$ cat config.mk
export PLATFORM = ihp-sg13g2
export DESIGN_NAME = cache_arbiter
export DESIGN_NICKNAME = d
export VERILOG_FILES = /design/src/rtl/cache_arbiter.sv
export SDC_FILE = /design/constraint.sdc
export NUM_CORES = 1
export LEC_CHECK = 0
export ABC_AREA = 1
export BUFFER_PORTS_ARGS = -buffer_cell sg13g2_buf_2
export CORE_UTILIZATION = 39
export CTS_CLUSTER_SIZE = 5
export DETAILED_ROUTE_END_ITERATION = 8
export PLACE_DENSITY = 0.72
export SETUP_SLACK_MARGIN = 0.02
export SKIP_LAST_GASP = 1
export SYNTH_ARGS = -nofsm -noshare
export SYNTH_HDL_FRONTEND = slang
export SYNTH_SLANG_ARGS = --single-unit
$ cat constraint.sdc
create_clock -name CLK -period 3.05 [get_ports CLK]
set_clock_uncertainty 0.2 [all_clocks]
set_input_delay 0 -clock CLK [delete_from_list [all_inputs] [get_ports CLK]]
set_output_delay 0 -clock CLK [all_outputs]
set_load 0.005 [all_outputs]
$ cat src/rtl/cache_arbiter.sv
// cache_arbiter: arbitrates one single-ported RAM between an icache (fetch)
// and a dcache (load/store) requester. The dcache has priority, except that
// the icache is granted after STARVE_LIMIT consecutive dcache grants while
// it was waiting.
//
// Ports:
//   CLK, nRST              clock (rising edge), async active-low reset
//   iREN, iaddr            icache fetch request and word address
//   iwait, iload           icache wait (low in completion cycle) and data
//   dREN, dWEN             dcache load / store request (both high = store)
//   daddr, dstore          dcache address and store data
//   dwait, dload           dcache wait (low in completion cycle) and data
//   ramREN, ramWEN         RAM read / write strobes (registered)
//   ramaddr, ramstore      RAM address / store data, latched at grant
//   ramload, ramstate      RAM read data and status (FREE/BUSY/ACCESS/ERROR)
module cache_arbiter #(
  parameter int unsigned STARVE_LIMIT = 4
) (
  input  logic        CLK,
  input  logic        nRST,
  input  logic        iREN,
  input  logic [31:0] iaddr,
  output logic        iwait,
  output logic [31:0] iload,
  input  logic        dREN,
  input  logic        dWEN,
  input  logic [31:0] daddr,
  input  logic [31:0] dstore,
  output logic        dwait,
  output logic [31:0] dload,
  output logic        ramREN,
  output logic        ramWEN,
  output logic [31:0] ramaddr,
  output logic [31:0] ramstore,
  input  logic [31:0] ramload,
  input  logic [1:0]  ramstate
);

  localparam int unsigned CNT_W = 3;
  localparam logic [1:0] RAM_ACCESS = 2'd2;
  localparam logic [1:0] RAM_ERROR  = 2'd3;

  typedef enum logic [1:0] {IDLE, IFETCH, DLOAD, DSTORE} state_t;

  state_t           state;
  logic [CNT_W-1:0] starve_cnt;
  logic             at_limit;
  logic             starved;
  logic             ram_done;
  logic [CNT_W-1:0] cnt_next_d;

  assign at_limit = (starve_cnt == CNT_W'(STARVE_LIMIT));
  assign starved  = iREN && at_limit;
  // ACCESS completes the transfer; ERROR ends it without completion (retry).
  assign ram_done = (ramstate == RAM_ACCESS) || (ramstate == RAM_ERROR);

  // Counter value for a dcache grant: count only while the icache is waiting.
  assign cnt_next_d = !iREN ? '0 : (at_limit ? starve_cnt : starve_cnt + CNT_W'(1));

  // Arbitration FSM with registered RAM controls.
  always_ff @(posedge CLK or negedge nRST) begin
    if (!nRST) begin
      state      <= IDLE;
      ramREN     <= 1'b0;
      ramWEN     <= 1'b0;
      ramaddr    <= '0;
      ramstore   <= '0;
      starve_cnt <= '0;
    end else begin
      case (state)
        IDLE: begin
          if (starved) begin
            state      <= IFETCH;
            ramREN     <= 1'b1;
            ramaddr    <= iaddr;
            starve_cnt <= '0;
          end else if (dWEN) begin
            state      <= DSTORE;
            ramWEN     <= 1'b1;
            ramaddr    <= daddr;
            ramstore   <= dstore;
            starve_cnt <= cnt_next_d;
          end else if (dREN) begin
            state      <= DLOAD;
            ramREN     <= 1'b1;
            ramaddr    <= daddr;
            starve_cnt <= cnt_next_d;
          end else if (iREN) begin
            state      <= IFETCH;
            ramREN     <= 1'b1;
            ramaddr    <= iaddr;
            starve_cnt <= '0;
          end
        end
        default: begin
          if (ram_done) begin
            state  <= IDLE;
            ramREN <= 1'b0;
            ramWEN <= 1'b0;
          end
        end
      endcase
    end
  end

  // Waits drop combinationally in the ACCESS cycle for the owner only.
  assign iwait = !((state == IFETCH) && (ramstate == RAM_ACCESS));
  assign dwait = !(((state == DLOAD) || (state == DSTORE)) && (ramstate == RAM_ACCESS));

  assign iload = ramload;
  assign dload = ramload;

endmodule

==> results.md, run 1 <==
- CP Launch Type: flop
- TritonCTS Sinks: 71
- Syn_nets: 655
- Slew Viols, Final: 0
- Drt total wl: 21.0 mm
- Slew @ Worst Pin: 0.249 ns
- Placement Cell Area: 8110 um2
- First drt pass iteration count: 4
- First-pass GRT wire length: 30.3 mm
- Most frequent cells in the layout: 170 x buf_2, 147 x dlygate4sd3_1, 113 x inv_1, 103 x nand2_1, 71 x dfrbpq_1
- CP Capture Type: flop
- Max-fanout violation count: 1
- Sw power: 0.00105 W
- Logic pwr share: 34.1%
- Internal power: 0.00307 W
- Residual DRC: 0
- Initial antenna violation count: 0
- Longest Clk Path Bufs: 2
- Distinct cells, synth: 21
- Worst VDD drop: 5510 uV
- Worst skew pair latency: 0.33 ns
- Count of input and output buffers: 170
- Period minus WS final: 2.39 ns
- Largest net degree at the start of global routing: 17
- Hold slack: 0.0197 ns
- Fmax: 418 MHz
- Crit path kind: reg2reg
- Row Count: 35
- Layout cell share with drive strength beyond 1: 27.3%
- P&R area growth vs syn: 54.5%
- Warning count from the yosys run: 1
- Sw Share: 25.4%
- Setup ws final: 0.657 ns
- Worst path arrival time: 2.40 ns
- Post-CTS Setup Bufs: 0
- Post-synthesis sequential area ratio: 49.1%
- Failing checks: max-fanout violations
- Sequential share of power: 49.6%
- Die Ht: 170 um
- CTS tree: done
- Status: finished with violations
- Post-synth top area cell: dfrbpq_1
- Number of global-route vias before repair: 4348
- Well Taps: 0
- Drt initial violations: 306
- Root buffer cell: buf_4
- Max-slew headroom: 90.1%
- Detailed-route via count: 4227
- Clock power share: 16.3%
- Cell Pwr Density: 376 nW/um2
- Synth top area cells: dfrbpq_1 49%, nand2_1 11%, nand3_1 8.8%
- Total Nets Final: 945
- Max Cap Viol: 0
- RSZ-0062 raised after global routing: false
- Hold Crit Depth: 4
- H-tree depth: 4
- Yosys top cell area share: 49.1%
- Placer Congestion: 0.538
- Post-CTS Resized: 0
- Mapped cell area: 7090 um2
- #FFs+latches synth: 71
- Remaining antenna violation count after routing: 0
- Most common cell after layout, fill and taps aside: buf_2
- Vias per cell: 5.17
- Fin. Hold Viols: 0
- Die width: 170 um
- Setup WS pre-CTS: 1.41 ns
- FF-to-FF path depth: 11
- Hold crit path type: in2reg
- Fin area: 11000 um2
- Finished Core Util: 61.6%
- Initial core utilization: 39.9%
- Setup-failing EPs final: 0
- Placed wire-length estimate: 13.1 mm
- Fill cell count: 902
- Core Area: 17800 um2
- Max Fanout on Critical Path: 8
- Worst EP required: 3.06 ns
- Total CTS buffers: 17
- GRT Total Usage: 9.39%
- Cells after synthesis: 520
- Mean routed wirelength per cell: 25.7 um
- Setup TNS: 0 ns
- Overflow after GRT: 0
- Antenna diode count: 0
- Die footprint: 28800 um2
- P_leak: 529 nW
- CTS clk-pin slew, worst paths: 0.03 ns
- Hold_buf cts: 135
- Period utilisation layout: 78.5%
- Io pins: 267
- Mean area per synthesized cell: 13.6 um2
## power groups by stage
stage | combinational, W | clock [W] | sequential [W]
CTS | 0.00136 | 0.000683 | 0.00204
floorplan | 0.000569 | 0 | 0.00203
global placement | 0.000988 | 0 | 0.00204
global route | 0.00154 | 0.000726 | 0.00208
detailed placement | 0.00101 | 0 | 0.00205
finish | 0.00141 | 0.000672 | 0.00204
## final cells by class
class / count / area (um2) / area share, %
Clock buffer: 17 / 392 / 3.58
Clock inverter: 9 / 49.0 / 0.447
Inverter: 105 / 573 / 5.23
Multi-Input combinational cell: 255 / 2210 / 20.2
Sequential cell: 71 / 3480 / 31.7
Timing Repair Buffer: 360 / 4250 / 38.8
## routing by layer
layer   track usage [%]  vias up  routed length, um  share of wire [%]
Metal5                0        -                  0                  0
Metal4            0.664        0                669                3.2
Metal3             14.1      109               9300                 44
Metal2             24.0     1972              11100                 53
Metal1                -     2146                  -                  -
## state kept, by name (all words and copies together), names as in the netlist
signal      cells
starve_cnt      3
ramREN          1
ramWEN          1
ramaddr        32
ramstore       32
state           2
## worst max-delay path: stages (launching register included)
cell and delay [ns]:
dfrbpq_1 0.20, nor2_2 0.07, nand3_1 0.11, buf_1 0.17, nand2_2 0.11, buf_1 0.22, buf_1 0.27, nand2_2 0.07
nand3_1 0.05, dlygate4sd3_1 0.38, nand2_1 0.04, dlygate4sd3_1 0.37
## cell families after synthesis
group / after synthesis / synth area share [%]
AOI/OAI and AO/OA: 40 / 5.12
and+or+nand+nor: 213 / 25.6
xor gates and xnor gates: 1 / 0.205
buffers and inverters: 194 / 19.8
DFF: 71 / 49.1
muxes: 1 / 0.256
## cell usage after synthesis, drive strengths merged
cell type	n
nand2	135
inv	105
buf	89
dfrbpq	71
nand3	69
o21ai	39
nor2	3
nand2b	2
nor3	2
a21oi	1
mux2	1
nand4	1
or2	1
xnor2	1
## worst paths after layout
check,from,endpoint,slack [ns]
max,starve_cnt[1]$_DFFE_PN0P_,ramaddr[25]$_DFFE_PN0P_,0.66
min,dstore[9],ramstore[9]$_DFFE_PN0P_,0.02
max reg2reg,starve_cnt[1]$_DFFE_PN0P_,ramaddr[25]$_DFFE_PN0P_,0.66
min reg2reg,ramstore[2]$_DFFE_PN0P_,ramstore[2]$_DFFE_PN0P_,0.09
max in group asynchronous,nRST,ramaddr[11]$_DFFE_PN0P_,1.79
min in group asynchronous,nRST,ramstore[14]$_DFFE_PN0P_,0.06
## through the flow
step           std cells  total power [W]
2_1_floorplan        520          0.00259
3_3_place_gp         644          0.00302
3_5_place_dp         644          0.00306
4_1_cts              805          0.00408
5_1_grt              817          0.00435
6_report             817          0.00412
Power figures use the tool's default switching activity.
==> inputs of run 2 (changes only) <==
- ABC_AREA: 1 -> 0
- PLACE_DENSITY: 0.72 -> 0.78
- clock period: 3.05 -> 2.09 ns (I/O delays scaled with it)
==> results.md, run 2 <==
- CP most frequent cell: dlygate4sd3_1
- Period minus WS final: 1.98 ns (-0.412 ns)
- Mean area per synthesized cell: 17.5 um2 (+28%)
- Hold crit path type: in2out
- Warning count from the yosys run: 1 (unchanged)
- Worst EP required: 2.10 ns (-0.96 ns)
- Worst path bufs/invs: 3 (-2)
- Remaining antenna violation count after routing: 0 (unchanged)
- Fill cell count: 638 (-29%)
- CTS clk-pin slew, worst paths: 0.03 ns (about the same)
- Metal3 routed WL: 9.40 mm (+1.1%)
- Crit path kind: reg2reg
- Power Total: 0.00623 W (+51%)
- Layout cell share with drive strength beyond 1: 29.4% (+2.1 points)
- First drt pass iteration count: 5 (+1)
- Max Cap Viol: 0 (unchanged)
- Cell Pwr Density: 618 nW/um2 (+64%)
- Placed Instances: 477 (-26%)
- Initial antenna violation count: 0 (unchanged)
- Logic pwr share: 36.0% (+1.9 points)
- Slew @ Worst Pin: 0.388 ns (+0.139 ns)
- Setup-failing EPs final: 0 (unchanged)
- Sw power: 0.00150 W (+43%)
- Total CTS buffers: 17 (unchanged)
- Antenna diode count: 0 (unchanged)
- H-tree depth: 4 (unchanged)
- Vias per cell: 5.79 (+12%)
- GRT Total Usage: 9.53% (+0.14 points)
- Internal power: 0.00473 W (+54%)
- Row Count: 32 (-8.6%)
- Die Ht: 160 um (-5.6%)
- Biggest regs: ramaddr: 32 flops, ramstore: 32 flops, starve_cnt: 3 flops
- Max Fanout on Critical Path: 8 (unchanged)
- Largest delay share family, worst path: buffers and inverters
- Finished Core Util: 66.8% (+5.2 points)
- Placer Congestion: 0.593 (+10%)
- Largest net degree at the start of global routing: 17 (unchanged)
- Syn_nets: 486 (-26%)
- Die footprint: 25700 um2 (-11%)
- Sw Share: 24.0% (-1.4 points)
- Yosys top cell area share: 56.8% (+7.7 points)
- Failing checks: max-fanout violations
- P&R area growth vs syn: 64.5%
- Wl on Metal2: 10.3 mm (-6.6%)
- Non-Filler Instances: 647 (-21%)
- Cells after synthesis: 351 (-33%)
- Crit-path cells: nor2b_1 -> a21o_2 -> buf_1 -> nand2_1 -> dlygate4sd3_1 -> a22oi_1 -> dlygate4sd3_1
- Count of input and output buffers: 170 (unchanged)
- #FFs+latches synth: 71 (unchanged)
- Drt total wl: 21.3 mm (+1.3%)
- Initial core utilization: 40.6% (+0.71 points)
- Peak per-stage delay on the critical path: 0.38 ns (about the same)
- Slew Viols, Final: 0 (unchanged)
- Longest Clk Path Bufs: 2 (unchanged)
- TritonCTS Sinks: 71 (unchanged)
- Overflow after GRT: 0 (unchanged)
- Max-slew headroom: 84.5% (-5.5 points)
- Metal4 WL post-DR: 1.56 mm (+130%)
- Most frequent cells in the layout: 170 x buf_2, 144 x dlygate4sd3_1, 71 x dfrbpq_1, 42 x inv_1, 38 x buf_1
- Root buffer cell: buf_4
- Post-synthesis sequential area ratio: 56.8% (+7.7 points)
- Most common cell after layout, fill and taps aside: buf_2
- First-pass GRT wire length: 27.0 mm (-11%)
- Fin. Hold Viols: 0 (unchanged)
- Die width: 160 um (-5.6%)
- RSZ-0062 raised after global routing: false
- CP Launch Type: flop
- Status: finished with violations
- Total Nets Final: 775 (-18%)
- Detailed-route via count: 3743 (-11%)
- CP Capture Type: flop
- Hold slack: 0.0208 ns (+0.00104 ns)
- Worst path arrival time: 1.99 ns (-0.41 ns)
- Drt initial violations: 212 (-31%)
- Sequential share of power: 48.4% (-1.2 points)
- P_leak: 430 nW (-19%)
- Post-synth top area cell: dfrbpq_1
- Clock power share: 15.6% (-0.7 points)
- Worst VDD drop: 11400 uV (+110%)
- Mapped cell area: 6130 um2 (-14%)
- Critical path's slowest cell: dlygate4sd3_1
- CTS tree: done
- Synth top area cells: dfrbpq_1 57%, mux2_1 9.8%, buf_1 8.4%
- Number of global-route vias before repair: 3567 (-18%)
- Distinct cells, synth: 20 (-4.8%)
- Io pins: 267 (unchanged)
- Worst skew pair latency: 0.33 ns (about the same)
- Mean routed wirelength per cell: 32.9 um (+28%)
- Max-fanout violation count: 1 (unchanged)
- Residual DRC: 0 (unchanged)
- Placed wire-length estimate: 11.9 mm (-8.6%)
- Fmax: 505 MHz (+21%)
- Well Taps: 0 (unchanged)
- Period utilisation layout: 94.8% (+16 points)
- Ys flop type: dfrbpq_1
- Setup TNS: 0 ns (unchanged)
- Commonest cells post-synth: 71 x buf_1, 71 x dfrbpq_1, 35 x a21oi_1, 35 x nand2_1
- Core Area: 15100 um2 (-15%)
[run 2: changes by cell type after synthesis, moves of 33 or more]
cell,change
inv_1,-71
nand3_1,-69
a21oi_1,+34
nand2_1,-68
a22oi_1,+33
[run 2: metrics by stage]
| stage | cell area, um2 | setup WS [ns] |
|---|---|---|
| 2_1_floorplan | 6130 | 0.914 |
| 3_3_place_gp | 7290 | 0.690 |
| 3_5_place_dp | 7290 | 0.644 |
| 4_1_cts | 9380 | 0.135 |
| 5_1_grt | 10100 | 0.0413 |
| 6_report | 10100 | 0.109 |
[run 2: path summary, 6_finish.rpt]
| path | startpoint | to | slack, ns | cells past startpoint |
|---|---|---|---|---|
| max | starve_cnt[0]$_DFFE_PN0P_ | ramaddr[28]$_DFFE_PN0P_ | 0.11 | 7 |
| min reg2reg | ramWEN$_DFFE_PN0P_ | ramWEN$_DFFE_PN0P_ | 0.11 | 1 |
| max in group asynchronous | nRST | ramaddr[23]$_DFFE_PN0P_ | 1.04 | 4 |
| min | ramstate[0] | iwait | 0.02 | 4 |
| max reg2reg | starve_cnt[0]$_DFFE_PN0P_ | ramaddr[28]$_DFFE_PN0P_ | 0.11 | 7 |
| min in group asynchronous | nRST | ramstore[11]$_DFFE_PN0P_ | 0.08 | 2 |
[run 2: logic make-up (layout without fill, tap and decap cells)]
family | Yosys count | in the layout | share of synthesized area (%)
multiplexers | 33 | 33 | 9.77
flip-flops | 71 | 71 | 56.8
buffers and inverters | 115 | 411 | 13.7
AND/OR/NAND/NOR | 53 | 53 | 6.87
AO/OA/AOI/OAI | 79 | 79 | 12.9
[run 2: what timing repair did]
action	in CTS	in global routing
setup endpoints to repair	0	1
endpoints found under the hold margin	153	91
setup buffers	0	0
resized for setup	0	1
hold buffers	101	43
[run 2: area by class of cell]
class,count,area [um2],area share [%]
Timing Repair Buffer,352,4170,41.4
Sequential cell,71,3480,34.5
Multi-Input combinational cell,165,1810,18.0
Clock buffer,17,392,3.89
Inverter,33,180,1.78
Clock inverter,9,49.0,0.486
[run 2: layer usage]
layer | part of all wire, % | up-vias | GRT usage [%]
Metal1 | - | 1756 | -
Metal5 | 0.019 | - | 0
Metal3 | 44 | 227 | 14.1
Metal2 | 49 | 1758 | 24.3
Metal4 | 7.3 | 2 | 1.06
[run 2: power groups by stage]
| stage | clock, W | combinational (W) | sequential (W) |
|---|---|---|---|
| finish | 0.000974 | 0.00224 | 0.00301 |
| global route | 0.00105 | 0.00240 | 0.00306 |
| CTS | 0.000986 | 0.00206 | 0.00299 |
| global placement | 0 | 0.00143 | 0.00299 |
| floorplan | 0 | 0.000767 | 0.00297 |
| detailed placement | 0 | 0.00148 | 0.00300 |
[run 2: worst register-to-register path: cells and delay by family (launching register included)]
family / cells / stage delay (ns)
AOI/OAI and AO/OA: 2 / 0.28
and+or+nand+nor: 2 / 0.23
DFF: 1 / 0.23
buffers and inverters: 3 / 0.92
==> inputs of run 3 (changes only) <==
--- a/config.mk
+++ b/config.mk
@@ -8,5 +8,7 @@
 export ABC_AREA = 0
 export BUFFER_PORTS_ARGS = -buffer_cell sg13g2_buf_2
+export CORE_ASPECT_RATIO = 1.2
 export CORE_UTILIZATION = 39
+export CTS_BUF_LIST = sg13g2_buf_16
 export CTS_CLUSTER_SIZE = 5
 export DETAILED_ROUTE_END_ITERATION = 8
==> constraint.sdc (replaced) <==
create_clock -name CLK -period 2.09 [get_ports CLK]
set_clock_uncertainty 0.2 [all_clocks]
set_input_delay 0.209 -clock CLK [delete_from_list [all_inputs] [get_ports CLK]]
set_output_delay 0.209 -clock CLK [all_outputs]
set_load 0.005 [all_outputs]
==> results.md, run 3 (synthesis gave the netlist of run 2 again) <==
- Max Cap Viol: 0 (unchanged)
- Initial core utilization: 40.7% (+0.12 points)
- Worst skew pair latency: 0.21 ns (-0.12 ns)
- Overflow after GRT: 0 (unchanged)
- Hold_buf cts: 69 (-32%)
- FF-to-FF path depth: 7 (unchanged)
- Max-fanout violation count: 1 (unchanged)
- Detailed-route via count: 3248 (-13%)
- Failing checks: max-fanout violations
- Row Count: 35 (+9.4%)
- Layout cell share with drive strength beyond 1: 33.2% (+3.8 points)
- Io pins: 267 (unchanged)
- Sw Share: 23.1% (-0.95 points)
- P_leak: 462 nW (+7.3%)
- Post-CTS Resized: 0 (unchanged)
- Die footprint: 25700 um2 (+0.14%)
- Count of input and output buffers: 170 (unchanged)
- Placed wire-length estimate: 11.8 mm (-0.96%)
- CTS clk-pin slew, worst paths: 0.02 ns (about the same)
- Internal power: 0.00489 W (+3.3%)
- Period minus WS final: 1.82 ns (-0.160 ns)
- Vias per cell: 5.67 (-2.0%)
- Total Nets Final: 701 (-9.5%)
- Fmax: 549 MHz (+8.8%)
- TritonCTS Sinks: 71 (unchanged)
- Worst VDD drop: 7290 uV (-36%)
- RSZ-0062 raised after global routing: false
- Hold Crit Depth: 3 (-1)
- CTS tree: done
- H-tree depth: 4 (unchanged)
- First drt pass iteration count: 4 (-1)
- Period utilisation layout: 87.1% (-7.7 points)
- Core Area: 15100 um2 (-0.30%)
- Setup WS pre-CTS: 0.554 ns (-0.0899 ns)
- Setup ws final: 0.270 ns (+0.160 ns)
- Residual DRC: 0 (unchanged)
- Most frequent cells in the layout: 171 x buf_2, 71 x dfrbpq_1, 69 x dlygate4sd3_1, 42 x inv_1, 38 x buf_1
- Longest Clk Path Bufs: 2 (unchanged)
- Fin. Hold Viols: 0 (unchanged)
- Worst EP required: 1.98 ns (-0.12 ns)
- GRT Total Usage: 9.09% (-0.44 points)
- Status: finished with violations
- Power Total: 0.00636 W (+2.0%)
- Clock power share: 26.1% (+11 points)
- Total CTS buffers: 17 (unchanged)
- Remaining antenna violation count after routing: 0 (unchanged)
- Sequential share of power: 47.3% (-1.1 points)
- Worst path arrival time: 1.71 ns (-0.28 ns)
- Most common cell after layout, fill and taps aside: buf_2
- P&R area growth vs syn: 50.8%
- Drt initial violations: 195 (-8.0%)
- Setup-failing EPs final: 0 (unchanged)
- Initial antenna violation count: 0 (unchanged)
- Die Ht: 172 um (+7.5%)
- Post-CTS Setup Bufs: 0 (unchanged)
- Max Fanout on Critical Path: 8 (unchanged)
- Placer Congestion: 0.575 (-2.9%)
- Crit path kind: reg2reg
- Largest net degree at the start of global routing: 17 (unchanged)
- Cell Pwr Density: 688 nW/um2 (+11%)
- First-pass GRT wire length: 25.4 mm (-6.0%)
- Antenna diode count: 0 (unchanged)
- CP Launch Type: flop
- Non-Filler Instances: 573 (-11%)
- Sw power: 0.00147 W (-2.0%)
- Slew @ Worst Pin: 0.240 ns (-0.149 ns)
- Biggest regs: ramaddr: 32 flops, ramstore: 32 flops, starve_cnt: 3 flops
- Well Taps: 0 (unchanged)
- Number of global-route vias before repair: 3436 (-3.7%)
- Placed Instances: 478 (+0.21%)
- Die width: 149 um (-6.8%)
- Max-slew headroom: 90.4% (+5.9 points)
- Slew Viols, Final: 0 (unchanged)
- CP Capture Type: flop
- Root buffer cell: buf_16
- Drt total wl: 17.3 mm (-19%)
- Mean routed wirelength per cell: 30.2 um (-8.2%)
- Hold crit path type: in2reg
- Logic pwr share: 26.7% (-9.3 points)
- Setup TNS: 0 ns (unchanged)
[run 3: changes by cell type in the layout (fill, tap and decap cells not counted), sizes merged]
cell,delta
dlygate4sd3,-75
buf,+1
[run 3: power by group through the flow]
stage / combinational (W) / clock [W] / sequential [W]
final: 0.00169 / 0.00166 / 0.00300
after CTS: 0.00165 / 0.00168 / 0.00299
after floorplan: 0.000767 / 0 / 0.00297
after global routing: 0.00185 / 0.00173 / 0.00305
after detailed placement: 0.00148 / 0 / 0.00300
after global placement: 0.00144 / 0 / 0.00298
[run 3: critical path, cell delays in order, from the launching register on]
cell and delay [ns]:
dfrbpq_1 0.24, nor2b_1 0.08, a21oi_1 0.20, buf_1 0.21, buf_1 0.20, a21oi_1 0.10
a22oi_1 0.08, dlygate4sd3_1 0.39
[run 3: stage by stage]
step           instance area, um2  hold slack (ns)  util, %
3_3_place_gp                 7300           0.0859     48.5
2_1_floorplan                6130           0.0791        -
6_report                     9240           0.0112     61.4
4_1_cts                      9240         0.000310     61.4
5_1_grt                      9240          0.00514     61.4
3_5_place_dp                 7300           0.0869     48.5
[run 3: path summary, 6_finish.rpt]
| check | startpoint | end | slack [ns] |
|---|---|---|---|
| min in group asynchronous | nRST | ramstore[22]$_DFFE_PN0P_ | 0.05 |
| setup reg to reg | starve_cnt[0]$_DFFE_PN0P_ | ramaddr[12]$_DFFE_PN0P_ | 0.27 |
| max in group asynchronous | nRST | ramaddr[0]$_DFFE_PN0P_ | 1.13 |
| hold / removal | daddr[18] | ramaddr[18]$_DFFE_PN0P_ | 0.01 |
| hold reg to reg | ramaddr[21]$_DFFE_PN0P_ | ramaddr[21]$_DFFE_PN0P_ | 0.10 |
| setup / recovery | starve_cnt[0]$_DFFE_PN0P_ | ramaddr[12]$_DFFE_PN0P_ | 0.27 |
[run 3: final cells by class]
| cell class | instances | area, um2 |
|---|---|---|
| timing repair buffer | 278 | 2950 |
| inverter | 33 | 180 |
| sequential | 71 | 3480 |
| fill | 699 | 5810 |
| clock inverter | 9 | 49.0 |
| clock buffer | 17 | 771 |
| multi-input combinational | 165 | 1810 |
[run 3: metal layers]
layer | GRT usage (%) | vias up | wire [um]
Metal1 | - | 1609 | -
Metal2 | 23.0 | 1510 | 8920
Metal3 | 13.6 | 129 | 7540
Metal4 | 0.895 | 0 | 848
Metal5 | 0 | - | 0
